===== config.mk =====
export PLATFORM = ihp-sg13g2
export DESIGN_NAME = glitch_injector_flat
export DESIGN_NICKNAME = d
export VERILOG_FILES = /design/src/rtl/glitch_injector_pkg.sv /design/src/rtl/glitch_injector_if.sv /design/src/rtl/glitch_injector_pulse_timer.sv /design/src/rtl/glitch_injector.sv /design/src/flat_wrapper.sv
export SDC_FILE = /design/constraint.sdc
export NUM_CORES = 1
export LEC_CHECK = 0
export BUFFER_PORTS_ARGS = -buffer_cell sg13g2_buf_2
export CAP_MARGIN = 15
export CORE_ASPECT_RATIO = 1.5
export CORE_MARGIN = 22
export CORE_UTILIZATION = 42
export CTS_BUF_LIST = sg13g2_buf_4 sg13g2_buf_8
export DETAILED_ROUTE_END_ITERATION = 10
export PLACE_DENSITY = 0.68
export SYNTH_ARGS = -nofsm -noshare
export SYNTH_HDL_FRONTEND = slang
export SYNTH_SLANG_ARGS = --single-unit

===== constraint.sdc =====
create_clock -name clk -period 3.3 [get_ports clk]
set_input_delay 0.165 -clock clk [delete_from_list [all_inputs] [get_ports clk]]
set_output_delay 0.165 -clock clk [all_outputs]
set_load 0.01 [all_outputs]

===== src/rtl/glitch_injector_pkg.sv =====
// rtl/glitch_injector_pkg.sv - shared types and default widths for the glitch injector
package glitch_pkg;

    localparam int DEF_LEN_W = 8;
    localparam int DEF_GAP_W = 8;
    localparam int DEF_CNT_W = 16;

    typedef enum logic [1:0] {
        KIND_SET_LO = 2'b00,
        KIND_SET_HI = 2'b01,
        KIND_PULSE  = 2'b10,
        KIND_RSVD   = 2'b11
    } cmd_kind_e;

    typedef enum logic [1:0] {
        ST_IDLE  = 2'b00,
        ST_PULSE = 2'b01,
        ST_GAP   = 2'b10
    } inj_state_e;

    function automatic int max_w(input int a, input int b);
        return (a > b) ? a : b;
    endfunction

endpackage


===== src/rtl/glitch_injector_if.sv =====
// rtl/glitch_injector_if.sv - command handshake bundle between sequencer and injector
interface glitch_injector_if
    import glitch_pkg::*;
#(
    parameter int LEN_W = DEF_LEN_W,
    parameter int GAP_W = DEF_GAP_W
);
    logic             cmd_valid;
    logic             cmd_ready;
    logic [1:0]       cmd_kind;
    logic [LEN_W-1:0] cmd_len;
    logic [GAP_W-1:0] cmd_gap;

    modport master (
        output cmd_valid, cmd_kind, cmd_len, cmd_gap,
        input  cmd_ready
    );

    modport slave (
        input  cmd_valid, cmd_kind, cmd_len, cmd_gap,
        output cmd_ready
    );
endinterface


===== src/rtl/glitch_injector_pulse_timer.sv =====
// rtl/glitch_injector_pulse_timer.sv - loadable down-counter timing pulse and gap phases
module pulse_timer #(
    parameter int W = 8
) (
    input  logic         clk,
    input  logic         reset_n,
    input  logic         load,
    input  logic [W-1:0] load_val,
    input  logic         dec,
    output logic         zero
);
    logic [W-1:0] r_cnt;

    always_ff @(posedge clk or negedge reset_n) begin
        if (!reset_n) begin
            r_cnt <= '0;
        end else if (load) begin
            r_cnt <= load_val;
        end else if (dec && (r_cnt != '0)) begin
            r_cnt <= r_cnt - 1'b1;
        end
    end

    assign zero = (r_cnt == '0);
endmodule


===== src/rtl/glitch_injector.sv =====
// rtl/glitch_injector.sv - drives a base level and emits cycle-exact opposite-polarity pulses with guard gaps
module glitch_injector
    import glitch_pkg::*;
#(
    parameter int LEN_W = DEF_LEN_W,
    parameter int GAP_W = DEF_GAP_W,
    parameter int CNT_W = DEF_CNT_W
) (
    input  logic                 clk,
    input  logic                 reset_n,
    glitch_injector_if.slave     cmd,
    output logic                 sig_out,
    output logic                 busy,
    output logic                 done,
    output logic                 cmd_err,
    output logic [CNT_W-1:0]     pulse_cnt
);
    localparam int TW = max_w(LEN_W, GAP_W);

    inj_state_e       r_state, w_next_state;
    logic             r_base, w_base_next;
    logic             r_sig, w_sig_next;
    logic             r_done, w_done_next;
    logic             r_err, w_err_next;
    logic [GAP_W-1:0] r_gap;
    logic             w_gap_load;
    logic [CNT_W-1:0] r_cnt;
    logic             w_cnt_inc;
    logic             w_load, w_dec, w_zero;
    logic [TW-1:0]    w_load_val;
    logic [TW-1:0]    w_len_m1, w_gap_m1;
    logic             w_accept;

    assign cmd.cmd_ready = (r_state == ST_IDLE) && reset_n;
    assign w_accept      = cmd.cmd_valid && cmd.cmd_ready;

    // A zero length is stretched to one full cycle so the pulse is never lost.
    assign w_len_m1 = (cmd.cmd_len == '0) ? '0 : TW'(cmd.cmd_len) - TW'(1);
    assign w_gap_m1 = TW'(r_gap) - TW'(1);

    pulse_timer #(.W(TW)) u_timer (
        .clk      (clk),
        .reset_n  (reset_n),
        .load     (w_load),
        .load_val (w_load_val),
        .dec      (w_dec),
        .zero     (w_zero)
    );

    always_comb begin
        w_next_state = r_state;
        w_base_next  = r_base;
        w_sig_next   = r_sig;
        w_done_next  = 1'b0;
        w_err_next   = 1'b0;
        w_gap_load   = 1'b0;
        w_cnt_inc    = 1'b0;
        w_load       = 1'b0;
        w_load_val   = '0;
        w_dec        = 1'b0;
        unique case (r_state)
            ST_IDLE: begin
                if (w_accept) begin
                    case (cmd_kind_e'(cmd.cmd_kind))
                        KIND_SET_LO: begin
                            w_base_next = 1'b0;
                            w_sig_next  = 1'b0;
                        end
                        KIND_SET_HI: begin
                            w_base_next = 1'b1;
                            w_sig_next  = 1'b1;
                        end
                        KIND_PULSE: begin
                            w_sig_next   = ~r_base;
                            w_load       = 1'b1;
                            w_load_val   = w_len_m1;
                            w_gap_load   = 1'b1;
                            w_next_state = ST_PULSE;
                        end
                        default: w_err_next = 1'b1;
                    endcase
                end
            end
            ST_PULSE: begin
                if (w_zero) begin
                    w_sig_next = r_base;
                    if (r_gap == '0) begin
                        w_next_state = ST_IDLE;
                        w_done_next  = 1'b1;
                        w_cnt_inc    = 1'b1;
                    end else begin
                        w_load       = 1'b1;
                        w_load_val   = w_gap_m1;
                        w_next_state = ST_GAP;
                    end
                end else begin
                    w_dec = 1'b1;
                end
            end
            ST_GAP: begin
                if (w_zero) begin
                    w_next_state = ST_IDLE;
                    w_done_next  = 1'b1;
                    w_cnt_inc    = 1'b1;
                end else begin
                    w_dec = 1'b1;
                end
            end
            default: w_next_state = ST_IDLE;
        endcase
    end

    always_ff @(posedge clk or negedge reset_n) begin
        if (!reset_n) begin
            r_state <= ST_IDLE;
            r_base  <= 1'b0;
            r_sig   <= 1'b0;
            r_done  <= 1'b0;
            r_err   <= 1'b0;
            r_gap   <= '0;
            r_cnt   <= '0;
        end else begin
            r_state <= w_next_state;
            r_base  <= w_base_next;
            r_sig   <= w_sig_next;
            r_done  <= w_done_next;
            r_err   <= w_err_next;
            if (w_gap_load) begin
                r_gap <= cmd.cmd_gap;
            end
            if (w_cnt_inc) begin
                r_cnt <= r_cnt + 1'b1;
            end
        end
    end

    assign sig_out   = r_sig;
    assign busy      = (r_state != ST_IDLE);
    assign done      = r_done;
    assign cmd_err   = r_err;
    assign pulse_cnt = r_cnt;
endmodule


===== src/flat_wrapper.sv =====
// flat-port wrapper written by rule: the top's interface ports become plain ports
module glitch_injector_flat import glitch_pkg::*;
#(
    parameter int LEN_W = DEF_LEN_W,
    parameter int GAP_W = DEF_GAP_W,
    parameter int CNT_W = DEF_CNT_W
)
  (clk, reset_n, sig_out, busy, done, cmd_err, pulse_cnt, cmd_cmd_valid, cmd_cmd_kind, cmd_cmd_len, cmd_cmd_gap, cmd_cmd_ready);
  glitch_injector_if #(.LEN_W(LEN_W), .GAP_W(GAP_W)) cmd_i ();
  input  logic clk;
  input  logic reset_n;
  output logic sig_out;
  output logic busy;
  output logic done;
  output logic cmd_err;
  output logic [CNT_W-1:0] pulse_cnt;
  input wire logic [$bits(cmd_i.cmd_valid)-1:0] cmd_cmd_valid;
  input wire logic [$bits(cmd_i.cmd_kind)-1:0] cmd_cmd_kind;
  input wire logic [$bits(cmd_i.cmd_len)-1:0] cmd_cmd_len;
  input wire logic [$bits(cmd_i.cmd_gap)-1:0] cmd_cmd_gap;
  output wire logic [$bits(cmd_i.cmd_ready)-1:0] cmd_cmd_ready;
  assign cmd_i.cmd_valid = cmd_cmd_valid;
  assign cmd_i.cmd_kind = cmd_cmd_kind;
  assign cmd_i.cmd_len = cmd_cmd_len;
  assign cmd_i.cmd_gap = cmd_cmd_gap;
  assign cmd_cmd_ready = cmd_i.cmd_ready;
  glitch_injector #(.LEN_W(LEN_W), .GAP_W(GAP_W), .CNT_W(CNT_W)) u_core (.clk(clk), .reset_n(reset_n), .cmd(cmd_i), .sig_out(sig_out), .busy(busy), .done(done), .cmd_err(cmd_err), .pulse_cnt(pulse_cnt));
endmodule

# [After elaboration in Yosys (flattened, before gate mapping)]
# Cells that the tools add are included.
[op_classes] add_sub_neg=4 n_eq_ne=9 n_mux=34 bitwise_logic=1 reduce_logical=18
[op_table] op="$mux W8" n=7
[op_table] op="$logic_not A8 Y1" n=3
[op_table] op="$sub A8 B1 Y8 const B" n=3
[op_table] op="$add A16 B1 Y16 const B" n=1
[op_table] op="$pmux W8 S2" n=1
[op_table] op="$mux W1" n=15
[op_table] op="$mux W2" n=5
[op_table] op="$pmux W1 S2" n=4
[op_table] op="$reduce_and A4 Y1" n=2
[op_table] op="$reduce_bool A2 Y1" n=4
[op_table] op="$reduce_bool A8 Y1" n=1
[op_table] op="$ne A2 B2 Y1 const B" n=3
[op_table] op="$pmux W2 S3" n=1
[op_table] op="$eq A2 B1 Y1 const B" n=2
[op_table] op="$eq A2 B2 Y1 const B" n=2
[op_table] op="$logic_not A2 Y1" n=2
[op_table] op="$ne A4 B4 Y1 const B" n=1
[op_table] op="$logic_and A1 B1 Y1" n=3
[op_table] op="$pmux W1 S3" n=1
[op_table] op="$reduce_and A3 Y1" n=1
[op_table] op="$reduce_or A3 Y1" n=1
[op_table] op="$ne A2 B1 Y1 const B" n=1
[op_table] op="$reduce_or A2 Y1" n=1
[op_table] op="$not A1 Y1" n=1
[word_totals] register_bits=38 inputBits=21 output_inout_bits=21 elab_cells=74

# [Logic depth before layout (Yosys ltp)]
# Gate-level depths: netlist of the first run.
[logic_depth] word_depth=6 ltp_mapped=7 mapped_depth_nobuf=6

# [Modules after synthesis]
# Synthesis of the first run repeated with hierarchy kept, for this count alone.
[unflattened] hier_cells=215 area_unflattened_um2=3721.1
[by_module_without_submodules] module="glitch_injector" instances=1 cells_each=163 area_per_inst_um2=2875.8 seq_area_each_um2=1469.7
[by_module_without_submodules] module="pulse_timer" instances=1 cells_each=52 area_per_inst_um2=845.4 seq_area_each_um2=391.9

# [Worst setup path before layout of the first run]
# No wires, ideal clock.
[synth_path] kind="reg-to-reg" from="reg u_core.r_gap[0]" to="reg u_core.r_cnt[12], in the netlist u_core.pulse_cnt[12]" arrival_time_ns=1.101 slack_ns=2.075 path_stages_with_launch=8 path_buffers=1 synth_period_minus_slack_ns=1.225 cell_sequence="dfrbpq_1 -> nor4_2 -> nand4_1 -> a21o_2 -> inv_4 -> buf_8 -> nand4_1 -> xnor2_1"
[synth_between] elab_chain_cells=4
[synth_lines] element="start, declared" line="glitch_injector.sv:25" source="logic [GAP_W-1:0] r_gap;"
[synth_lines] element="start signal, assigned" line="glitch_injector.sv:129" source="r_gap <= cmd.cmd_gap;"
[synth_lines] element="$logic_not A8 Y1" line="glitch_injector.sv:87" source="if (r_gap == '0) begin"
[synth_lines] element="$mux W1" line="glitch_injector.sv:87"
[synth_lines] element="$mux W1" line="glitch_injector.sv:85" source="if (w_zero) begin"
[synth_lines] element="$pmux W1 S2" line="glitch_injector.sv:61" source="unique case (r_state)"
[synth_lines] element="net u_core.w_cnt_inc" line="glitch_injector.sv:28" source="logic w_cnt_inc;"
[synth_lines] element="end signal, assigned" line="glitch_injector.sv:132" source="r_cnt <= r_cnt + 1'b1;"
[synth_lines] element="end, declared" line="glitch_injector.sv:27" source="logic [CNT_W-1:0] r_cnt;"
# The timed path passes the listed nets, and every way through them passes these cells.
# A chain may end at the register's enable or synchronous reset.

# [Worst setup path in the final report of the first run]
[layout_path] from="reg u_core.r_gap[0]" to="reg u_core.r_cnt[6], in the netlist u_core.pulse_cnt[6]"
[layout_between] elab_chain_cells=4
[layout_lines] element="$logic_not A8 Y1" line="glitch_injector.sv:87"
[layout_lines] element="$mux W1" line="glitch_injector.sv:87"
[layout_lines] element="$mux W1" line="glitch_injector.sv:85"
[layout_lines] element="$pmux W1 S2" line="glitch_injector.sv:61"
# No other way between the ends.

==> flow_summary.ini, run 1 <==
[status]
status = finished, final reports clean

[min_path]
worstHoldPathType = input pin to flop
worstHoldStart = cmd_cmd_gap[4]
holdPathStages = 2

[cells_and_area]
layout_commonest_cell = buf_2
diodes = 0
final_cell_mix = 41 x buf_2, 38 x dfrbpq_1, 18 x xnor2_1
stdcell_area_um2 = 4169
fillerInstances = 517
drive_gt1_share_pct = 21.32
area_growth_pct = 14.39
num-nets-final = 279

[timing]
drv_slew = 0
period_share_pct = 44.05
fin_crit_ns = 1.454
timing_hold_violations_final = 0
fin_tns_setup_ns = 0
drv_fanout = 0
setup_viol = 0
tightest_slew_ns = 0.4138
relSlewSlack_pct = 83.49
rsz0062_at_grt = false
clock_skew_ns = 0.002921
max_freq_mhz = 687.9

[setup_path]
path_max_fanout = 8
path_common_cell = nand4_1
crit_start = u_core.r_gap[0]
cp.required_ns = 3.41
crit_path_end_kind = flop
cp-start-kind = flop
worst_r2r_path_depth = 7
cp_slowest_cell = nor4_2
crit_chain = nor4_2 > nand4_1 > a21o_2 > inv_4 > buf_1 > nand4_1 > xnor2_1
timing.rr.start = u_core.r_gap[0]
slowest_delay_ns = 0.27
arrival_ns = 1.56
path_class = flop to flop

[grt]
first_global_vias = 1595
grt_first_pass_wirelength_um = 10040
antenna_found_initial = 0
grt_max_degree = 9
grt_usage_pct = 4.969
grt_overflow = 0

[floorplan]
dieHeight_um = 158.1
io_pins = 42
taps = 0
core_um2 = 8600
rows = 30
dieArea_um2 = 18980
initial_core_util_pct = 42.38
die_x_um = 120.1

[cts]
cts.reportedPaths.clkPinSlew_ns = 0.04
clock_latency_ns = 0.22
cts_buffers = 9
cts_sinks = 38
htree_levels = 3
cts_buffer_depth = 2
ctsResizeCount = 0
cts_root_buf = buf_4
postCtsSetupBuffers = 0
cts_tree = built
holdBufCountCts = 0

[drt]
postRouteAntennaNets = 0
drc = 0
wl_per_cell_um = 25.17
vias = 1565
firstDrtPassIters = 4
postRouteWirelength_um = 6494
vias_per_cell = 6.066
drtIter0Drc = 78

[flow_run]
drv_cap = 0

[power_and_ir_drop]
power_switching_mw = 0.1121
pwr-share-comb_pct = 2.8
powerDensity_nw_per_um2 = 200.8
power_frac_seq_pct = 73.2
ir_worst_vdd_mv = 2.607
p_clk_share_pct = 24.0
p_leak_nw = 293.7
switching_share_pct = 13.38
p_int_mw = 0.7249

[place]
dpl_cell_area_um2 = 4028
gp_congestion = 0.5002
hpwl_um = 5258
port_buffers = 41

[synthesis]
netlist.area_leader.share_pct = 51.07
ys_ff_latch = 38
synth.distinct_cells = 30
syn-num-nets = 223
synthCells = 202
netlist_area_um2 = 3645
yosysWarnings = 1
synth_ff_type = dfrbpq_1
synth.area.top_cells = dfrbpq_1 51%, xnor2_1 7.2%, mux2_1 5.0%, nand2_1 3.2%, nand3_1 3.0%
yosysSeqAreaShare_pct = 51.07
syn_area_per_cell_um2 = 18.05
yosysTopAreaCell = dfrbpq_1
-- cells by family (layout without fill, tap and decap cells) --
family / after synthesis / in the layout / share of synthesized area (%)
AOI/OAI and AO/OA: 25 / 25 / 7.463
buffers and inverters: 12 / 68 / 2.638
xor gates and xnor gates: 25 / 25 / 9.956
and+or+nand+nor: 91 / 91 / 23.35
DFF: 38 / 38 / 51.07
muxes: 11 / 11 / 5.525
-- worst paths after layout --
kind / to / slack, ns
max: u_core.pulse_cnt[6] / 1.85
min: u_core.r_gap[4] / 0.13
max reg2reg: u_core.pulse_cnt[6] / 1.85
min reg2reg: u_core.pulse_cnt[15] / 0.29
max in group asynchronous: u_core.pulse_cnt[4] / 2.37
min in group asynchronous: u_core.sig_out / 0.17
-- flip-flops by register name, indices dropped and copies added, names as in the netlist --
name and count:
u_core.pulse_cnt 16, u_core.r_gap 8, u_core.u_timer.r_cnt 8, u_core.r_base 1
u_core.done 1, u_core.cmd_err 1, u_core.r_state 2, u_core.sig_out 1
-- synth_stat cells, drive strengths merged (7+ instances only) --
cell type / count
dfrbpq: 38
xnor2: 18
nand2: 16
nand3: 12
nor2: 12
mux2: 11
nor3: 10
o21ai: 9
inv: 8
nand4: 8
nand2b: 7
xor2: 7
-- final cells by class --
type                            instances  area, um^2  share of cell area, %
Sequential cell                        38        1862                  44.65
Multi-Input combinational cell        152        1687                  40.47
Timing Repair Buffer                   49       430.0                  10.31
Clock buffer                            9       130.6                  3.133
Inverter                                8       48.99                  1.175
Clock inverter                          2       10.89                 0.2611
-- power groups by stage --
| stage | registers, mW | logic (mW) | clock network, mW |
|---|---|---|---|
| floorplan | 0.621 | 0.00533 | 0 |
| global placement | 0.620 | 0.0231 | 0 |
| detailed placement | 0.620 | 0.0235 | 0 |
| CTS | 0.613 | 0.0235 | 0.207 |
| global route | 0.612 | 0.0259 | 0.222 |
| finish | 0.613 | 0.0231 | 0.201 |
-- worst max-delay path: cells and delay by family, from the launching register on --
family	cells	cell delay (ns)
AO/OA/AOI/OAI	1	0.22
AND/OR/NAND/NOR	3	0.59
buffers and inverters	2	0.19
XOR/XNOR	1	0.11
flip-flops	1	0.23
-- routing by layer --
metal | wire [um] | track usage (%)
Metal2 | 3928 | 14.05
Metal5 | 0 | 0
Metal3 | 2516 | 6.823
Metal4 | 49 | 0
-- through the flow --
step | util (%) | cells | worst slack, ns | power, mW | hold WS [ns]
6_report | 48.48 | 258 | 1.846 | 0.8372 | 0.1317
5_1_grt | 48.48 | 258 | 1.709 | 0.8607 | 0.1106
4_1_cts | 48.48 | 258 | 1.836 | 0.8434 | 0.1250
3_5_place_dp | 46.84 | 247 | 1.853 | 0.6438 | 0.2804
3_3_place_gp | 46.84 | 247 | 1.885 | 0.6434 | 0.2777
2_1_floorplan | - | 202 | 2.075 | 0.6261 | 0.2594
(Power assumes the default switching activity.)
==> inputs of run 2 (changes only) <==
--- a/config.mk
+++ b/config.mk
@@ -12,7 +12,7 @@
 export CORE_UTILIZATION = 42
 export CTS_BUF_LIST = sg13g2_buf_4 sg13g2_buf_8
 export DETAILED_ROUTE_END_ITERATION = 10
-export PLACE_DENSITY = 0.68
+export PLACE_DENSITY = 0.71
 export SYNTH_ARGS = -nofsm -noshare
 export SYNTH_HDL_FRONTEND = slang
 export SYNTH_SLANG_ARGS = --single-unit
==> constraint.sdc (replaced) <==
create_clock -name clk -period 1.2 [get_ports clk]
set_input_delay 0.06 -clock clk [delete_from_list [all_inputs] [get_ports clk]]
set_output_delay 0.06 -clock clk [all_outputs]
set_load 0.01 [all_outputs]
==> flow_summary.ini, run 2 (same netlist as run 1, synthesis figures left out) <==
[timing]
period_share_pct = 98.60
drv_slew = 0
relSlewSlack_pct = 89.54
max_freq_mhz = 845.2
fin_crit_ns = 1.183
tightest_slew_ns = 0.2623
timing_hold_violations_final = 0
clock_skew_ns = 0.005303
timing.hold.ws_ns = 0.02334
rsz0062_at_grt = true
setup_viol = 0
drv_fanout = 0
worst_slack_ns = 0.01679

[power_and_ir_drop]
powerDensity_nw_per_um2 = 512.7
p_leak_nw = 276.5
power.total_mw = 2.304
ir_worst_vdd_mv = 4.409

[grt]
grt_first_pass_wirelength_um = 10950
gr-usage-metal4_pct = 0
first_global_vias = 1724
grt_max_degree = 9
use_metal3_pct = 7.511
use_metal2_pct = 15.14
grt_usage_pct = 5.400
antenna_found_initial = 0
grt_overflow = 0
grt_busiest_layer = Metal2

[floorplan]
initial_core_util_pct = 42.38
dieHeight_um = 158.1
die_x_um = 120.1
rows = 30
taps = 0
core_um2 = 8600
dieArea_um2 = 18980
io_pins = 42

[setup_path]
slowest_delay_ns = 0.20
crit_path_end_kind = flop
arrival_ns = 1.29
cp_slowest_cell = a21o_2
path_class = flop to flop
crit_chain = nor4_2 > nand4_1 > a21o_2 > inv_4 > buf_8 > nand4_1 > xnor2_1
path_max_fanout = 7
path_common_cell = nand4_1
cp.required_ns = 1.30
cp-start-kind = flop

[cells_and_area]
drive_gt1_share_pct = 23.71
layout_commonest_cell = buf_2
num-nets-final = 312
area_growth_pct = 23.30
diodes = 0
instances_no_fill = 291
final_cell_mix = 43 x buf_2, 36 x buf_1, 36 x dfrbpq_1
largest_reg_flops = 16

[place]
pre_cts_slack_ns = 0.01908
hpwl_um = 5734
port_buffers = 41
gp_congestion = 0.5059
dp_cells = 277

[drt]
postRouteAntennaNets = 0
vias_per_cell = 5.770
firstDrtPassIters = 4
drc = 0
postRouteWirelength_um = 6996
drtIter0Drc = 123
vias = 1679
wl_per_cell_um = 24.04

[flow_run]
drv_cap = 0

[cts]
cts.reportedPaths.clkPinSlew_ns = 0.04
clock_latency_ns = 0.22
cts_root_buf = buf_4
cts_sinks = 38
htree_levels = 3
cts_buffer_depth = 2
cts_buffers = 9
cts_tree = built

[min_path]
worstHoldPathType = input pin to asynchronous set/reset pin

[status]
status = finished, final reports clean
==> run 2: area by class of cell <==
cell class              instances  area, um^2
clock inverters                 2       10.89
flip-flops and latches         38        1865
repair buffers                 82       722.1
multi-input cells             152        1716
clock buffers                   9       130.6
fillers                       518        4106
inverters                       8       48.99
==> run 2: worst paths after layout <==
path | cells after the start | endpoint | slack [ns] | from
max in group asynchronous | 4 | u_core.pulse_cnt[4] | 0.46 | reset_n
worst min register to register | 1 | u_core.pulse_cnt[15] | 0.29 | u_core.pulse_cnt[15]
min in group clk | 3 | u_core.cmd_err | 0.02 | cmd_cmd_kind[0]
worst max register to register | 7 | u_core.pulse_cnt[3] | 0.02 | u_core.r_gap[0]
worst max-delay path | 7 | u_core.pulse_cnt[3] | 0.02 | u_core.r_gap[0]
worst min-delay path | 1 | u_core.r_gap[7] | 0.02 | reset_n
==> run 2: what timing repair did <==
action,CTS,global route
endpoints found under the setup margin,0,16
gates resized for setup,0,11
hold buffers,0,0
setup buffers,0,3
hold endpoints to repair,0,0
==> run 2: power by group <==
group	internal [mW]	switching [mW]
Sequential	1.69	0
Clock	0.279	0.272
Combinational	0.0289	0.0370
==> run 2: stage by stage <==
stage	cell area [um^2]	util, %	setup TNS (ns)
floorplan	3645	-	0
global placement	4282	49.79	0
detailed placement	4282	49.79	0
CTS	4424	51.43	0
global route	4494	52.26	-0.1158
finish	4494	52.26	0
==> run 2: worst max-delay path: cells and delay by family, from the launching register on <==
kind | cells | cell delay (ns)
and+or+nand+nor | 3 | 0.43
AOI/OAI and AO/OA | 1 | 0.20
xor gates and xnor gates | 1 | 0.12
buffers and inverters | 2 | 0.12
DFF | 1 | 0.19
==> run 2: routing by layer <==
| metal | vias up | wire length [um] |
|---|---|---|
| Metal1 | 927 | - |
| Metal2 | 726 | 4115 |
| Metal3 | 26 | 2741 |
| Metal4 | 0 | 139 |
| Metal5 | - | 0 |
